### src/rtl/register_file.sv
// register_file -- 32 x WORDSIZE register file with two combinational read
// ports, one synchronous write port and a sticky overflow flag.
// x0 always reads as zero and silently absorbs writes.
// Optional feature: define REGFILE_BYPASS_EN to forward the in-flight
// write_data to a read port addressing the register being written.
module register_file #(
   parameter int WORDSIZE = 64
) (
   input  logic                clk,
   input  logic                reset,
   input  logic [4:0]          read_addr_a,
   input  logic [4:0]          read_addr_b,
   output logic [WORDSIZE-1:0] read_data_a,
   output logic [WORDSIZE-1:0] read_data_b,
   input  logic                write_enable,
   input  logic [4:0]          write_addr,
   input  logic [WORDSIZE-1:0] write_data,
   input  logic                write_overflow,
   output logic                overflow_flag
);

   // Register storage; entry 0 is only ever cleared, never written.
   logic [WORDSIZE-1:0] regs_reg [32];
   logic                overflow_reg;

   // A write is committed only for non-zero destinations.
   logic write_commit;
   assign write_commit = write_enable && (write_addr != 5'd0);

   // Storage update: reset clears everything and wins over a simultaneous write.
   always_ff @(posedge clk) begin
      if (reset) begin
         for (int i = 0; i < 32; i++) begin
            regs_reg[i] <= '0;
         end
      end else if (write_commit) begin
         regs_reg[write_addr] <= write_data;
      end
   end

   // Sticky overflow: set by any enabled write (x0 included), cleared only by reset.
   always_ff @(posedge clk) begin
      if (reset) begin
         overflow_reg <= 1'b0;
      end else if (write_enable && write_overflow) begin
         overflow_reg <= 1'b1;
      end
   end

   assign overflow_flag = overflow_reg;

   // Shared read-port logic: x0 forced to zero, optional write-through.
   function automatic logic [WORDSIZE-1:0] read_port(input logic [4:0] addr);
      logic [WORDSIZE-1:0] value;
      value = '0;
      if (addr != 5'd0) begin
`ifdef REGFILE_BYPASS_EN
         if (write_commit && (write_addr == addr)) begin
            value = write_data;
         end else begin
            value = regs_reg[addr];
         end
`else
         value = regs_reg[addr];
`endif
      end
      return value;
   endfunction

   // Combinational, zero-latency reads on both independent ports.
   always_comb begin
      read_data_a = '0;
      read_data_b = '0;
      read_data_a = read_port(read_addr_a);
      read_data_b = read_port(read_addr_b);
   end

endmodule

### config.mk
export PLATFORM = ihp-sg13g2
export DESIGN_NAME = register_file
export DESIGN_NICKNAME = d
export VERILOG_FILES = /design/src/rtl/register_file.sv
export SDC_FILE = /design/constraint.sdc
export NUM_CORES = 2
export LEC_CHECK = 0
export ABC_CLOCK_PERIOD_IN_PS = 4100
export BUFFER_PORTS_ARGS = -buffer_cell sg13g2_buf_4
export CELL_PAD_IN_SITES_DETAIL_PLACEMENT = 1
export CELL_PAD_IN_SITES_GLOBAL_PLACEMENT = 2
export CORE_MARGIN = 20
export CORE_UTILIZATION = 45
export DETAILED_ROUTE_END_ITERATION = 8
export HOLD_SLACK_MARGIN = 0.08
export PLACE_DENSITY_LB_ADDON = 0.1
export SLEW_MARGIN = 20
export SYNTH_ARGS = -nofsm -noshare
export SYNTH_HDL_FRONTEND = slang
export SYNTH_SLANG_ARGS = --single-unit
### constraint.sdc
create_clock -name clk -period 4.1 [get_ports clk]
set_clock_uncertainty 0.2 [all_clocks]
set_input_delay 0.615 -clock clk [delete_from_list [all_inputs] [get_ports clk]]
set_output_delay 0.615 -clock clk [all_outputs]
set_load 0.1 [all_outputs]
==> results by stage <==
Timing:
- Setup violations remaining at the end of the flow were counted as 0.
- Headroom to the max-slew limit came out at 55.9%.
- The count of endpoints failing hold in the final timing report is 0.
- Derived from the worst setup path, the maximum achievable clock frequency is between 200 and 300 MHz.
- The final worst-path cycle share is a little under 100%.
- The number of max-fanout violations in the final report came to 2.
- The final max-slew violation count is 0.
- Setup repair after global routing left no endpoint under its margin.
- For the final routed database, the setup TNS stands at 0 ns.
- The worst path in the final design needs a cycle of 3.95 ns, including I/O delays and setup.
- For the pin with the worst max-slew slack, the measured transition is roughly 1.1 ns.
- Across all hold checks on the routed design, the worst slack comes to 0.108 ns.

Floorplan:
- The core region is between 400000 and 500000 um2.
- The floorplan step defined a die boundary enclosing approximately 550000 um2.
- In this run the horizontal extent of the chip is ~740 um.
- From bottom edge to top edge, the die measures around 740 um.
- The row count is approximately 180.
- The number of tap cells inserted is 0.
- For this configuration, the core starts out at a cell density of a little under half.
- In this run the count of I/O pins placed on the die edge is between 200 and 250.

Clock network:
- For this design, the CTS-stage hold fixing added 66 buffers.
- Once the clock tree was built, the resizer swapped 0 gates to a different size.
- The maximum clock insertion buffer count is 4.
- After clock tree synthesis, the setup repair step added 0 buffers.
- TritonCTS built the clock tree.
- The clock root buffer master is sg13g2_buf_16.
- In this run, CTS created clock tree buffers numbering 330.
- The register clock-pin slew on the reported worst setup and hold paths is around 0.02 ns.
- The later pin in the worst-skew pair is clocked with a latency of approximately 0.47 ns.
- The total clock sinks is about 2k.
- The maximum level of the CTS H-tree is 6.

Worst setup path:
- The highest fanout seen on the critical path is 8.
- The most numerous cell on the critical path is sg13g2_buf_1.
- STA puts the critical path data required time at around 3.3 ns.
- The cell type of the slowest stage on the worst timing path is sg13g2_nor2b_1.
- Grouping stages by cell kind, the critical path spends the most delay in buffers and inverters.
- For the worst setup path, the data arrival time is 3.13 ns.
- In this design, the stage delay of the slowest critical-path cell is 0.69 ns.
- The critical path is of the in -> out type.
- The kind of capture point of the worst setup path is a primary output.
- The critical path goes through buf_4 > buf_1 > nor2b_1 > buf_1 > buf_1 > a221oi_1 > a22oi_1 > buf_4.
- The launching element type of the critical path is an input pin.
- The buffers plus inverters on the worst setup path is 5.

Cells and area:
- Leaving out fill and tap cells, the most frequent cell in the layout is sg13g2_o21ai_1.
- Summing all non-filler instances in the final layout gives an area of approximately 250000 um2.
- Compared with the post-synthesis result, the final layout area differs by 12.6%.
- The net count of the finished layout is between 15k and 20k.
- In the layout the commonest cells are 2201 x sg13g2_o21ai_1, 2105 x sg13g2_nand2_1, 2008 x sg13g2_nand2b_1, 1985 x sg13g2_dfrbpq_1, 1985 x sg13g2_tiehi.
- The register with the most flip-flops in the layout has about 2k of them.
- The share of cells above drive strength 1 is under 10%.

Placement:
- The half-perimeter wire length after detailed placement is roughly 510000 um.
- Summing all placed instances gives a cell area of ~230000 um2.
- The final weighted congestion in routability-driven placement is 0.486.
- The count of input and output buffers is ~210.

Power:
- In this run the power density over the cells is a little under 200 nW/um2.
- The leakage power of the design is ~15000 nW.
- The maximum resistive drop on vdd is ~11 mV.

Outcome:
- The flow ran to the end, but the final reports show violations.
- The final reports fail on max-fanout violations.

Route:
- After detailed routing, the average wire length per cell comes to between 40 and 50 um.
- The starting DRC count in detailed routing is ~6k.
- The routed layout has ~98k vias.
- The total DRC errors in the routed layout is 0.
- The routed via count divided by cell count is approximately 6.6.
- Wire segments on Metal4 add up to 25500 um in the final route.
- The number of iterations in the first detailed-routing pass is 5.
- The detailed router put a total of around 330000 um of wire on Metal2.
- Detailed routing placed a total of 292000 um of wire on Metal3.
- In this run the remaining antenna-violating nets after routing total 0.
- Wires add up to between 600000 and 700000 um.

GRT:
- The overall routing resource usage is between 10% and 20%.
- The maximum number of pins on one net before global-route repair is 17.
- The initial antenna violation count came to 18.
- The first global-routing pass estimated about 900000 um of wire.
- The via count of the first global-routing pass is 101k.
- The total overflow left after global routing is 0.

Synthesis:
- For this run, the register share of the synthesized area comes to 44.1%.
- Counting every instance in the synthesized netlist gives 11.8k.
- A synthesized cell averages 18.7 um2.
- Of all cell types, the one taking the most synthesized area is sg13g2_dfrbpq_1.
- In this run the biggest area consumer among cell types represents 44.1% of the synthesized area.
- Sorting the synthesized cells by area gives the leading types as sg13g2_dfrbpq_1 44%, sg13g2_mux4_1 15%, sg13g2_o21ai_1 9.0%, sg13g2_nand2b_1 8.3%, sg13g2_nand2_1 6.9%.
- For this run, the number of Yosys warnings is 1.
- The synthesized cell area is 221000 um2.
- The synthesized design contains 1985 register bits.
- The distinct cell type count of the synthesized netlist is 37.

Worst hold path:
- The path class of the tightest hold or removal check is reg -> reg.

Job:
- The max-cap check violation count is 0.
## area by class of cell
cell class	instances	area, um2
tie	1985	14400
sequential	1985	97200
inverter	18	103
fill	31419	238000
timing repair buffer	2267	20000
clock buffer	338	15300
antenna	6	32.7
multi-input combinational	8387	101000
clock inverter	1	5.44
## path summary, 6_finish.rpt
path                                       start                        endpoint  slack [ns]  depth (start not counted)
hold reg to reg   regs_reg[10][20]$_SDFFCE_PN0P_  regs_reg[10][20]$_SDFFCE_PN0P_        0.11                          2
setup reg to reg      overflow_flag$_SDFFE_PP0P_      overflow_flag$_SDFFE_PP0P_        3.13                          3
hold / removal    regs_reg[10][20]$_SDFFCE_PN0P_  regs_reg[10][20]$_SDFFCE_PN0P_        0.11                          2
setup / recovery                  read_addr_b[3]                 read_data_b[26]        0.15                          8
## kinds of logic (layout without fill, tap and decap cells)
group | after synthesis | count (layout) | synth area share, %
AO/OA/AOI/OAI | 2738 | 2738 | 11.8
other | 1 | 1991 | 0.00329
flip-flops | 1985 | 1985 | 44.1
multiplexers | 1183 | 1183 | 17.4
buffers and inverters | 1404 | 2624 | 9.96
AND/OR/NAND/NOR | 4466 | 4466 | 16.8
## where the power goes
part | switching, W | internal [W] | total (W)
Clock | 0.00653 | 0.0120 | 0.0185
Combinational | 0.00188 | 0.00167 | 0.00355
Sequential | 0.0000757 | 0.0264 | 0.0265
Total | 0.00848 | 0.0401 | 0.0486
## synthesized netlist by cell type
master / count
sg13g2_a21o_1: 2
sg13g2_a21oi_1: 126
sg13g2_a221oi_1: 135
sg13g2_a22oi_1: 274
sg13g2_and2_1: 167
sg13g2_and3_1: 3
sg13g2_and4_1: 2
sg13g2_buf_1: 442
sg13g2_buf_16: 70
sg13g2_buf_2: 164
sg13g2_buf_4: 301
sg13g2_buf_8: 409
sg13g2_dfrbpq_1: 1985
sg13g2_inv_1: 15
sg13g2_inv_2: 3
sg13g2_mux2_1: 334
sg13g2_mux4_1: 849
sg13g2_nand2_1: 2105
sg13g2_nand2_2: 71
sg13g2_nand2b_1: 2008
sg13g2_nand3_1: 15
sg13g2_nand3b_1: 1
sg13g2_nand4_1: 5
sg13g2_nor2_1: 22
sg13g2_nor2_2: 27
sg13g2_nor2b_1: 12
sg13g2_nor2b_2: 1
sg13g2_nor3_1: 7
sg13g2_nor3_2: 1
sg13g2_nor4_1: 2
sg13g2_nor4_2: 7
sg13g2_o21ai_1: 2201
sg13g2_or2_1: 5
sg13g2_or2_2: 1
sg13g2_or3_1: 1
sg13g2_or4_1: 3
sg13g2_tiehi: 1
## layer usage
metal   track usage, %  vias up  part of all wire [%]
Metal1               -    47926                     -
Metal4           0.626       46                   3.9
Metal2            35.3    47714                    51
Metal5          0.0177        -                 0.073
Metal3            24.2     2734                    45
## per-stage QoR
stage,power [W],setup WS (ns),instances,util [%]
5_1_grt,0.0495,0.0443,14987,51.1
3_5_place_dp,0.0302,0.180,14576,47.7
2_1_floorplan,0.0293,0.780,13761,-
6_report,0.0486,0.150,14987,51.1
3_3_place_gp,0.0301,0.215,14576,47.7
4_1_cts,0.0485,0.177,14981,51.1
## worst register-to-register path: stages (launching register included)
cell and delay [ns]:
sg13g2_dfrbpq_1 0.18, sg13g2_a21oi_1 0.03, sg13g2_dlygate4sd3_1 0.38, sg13g2_nor2_1 0.05
Power figures use the tool's default switching activity.
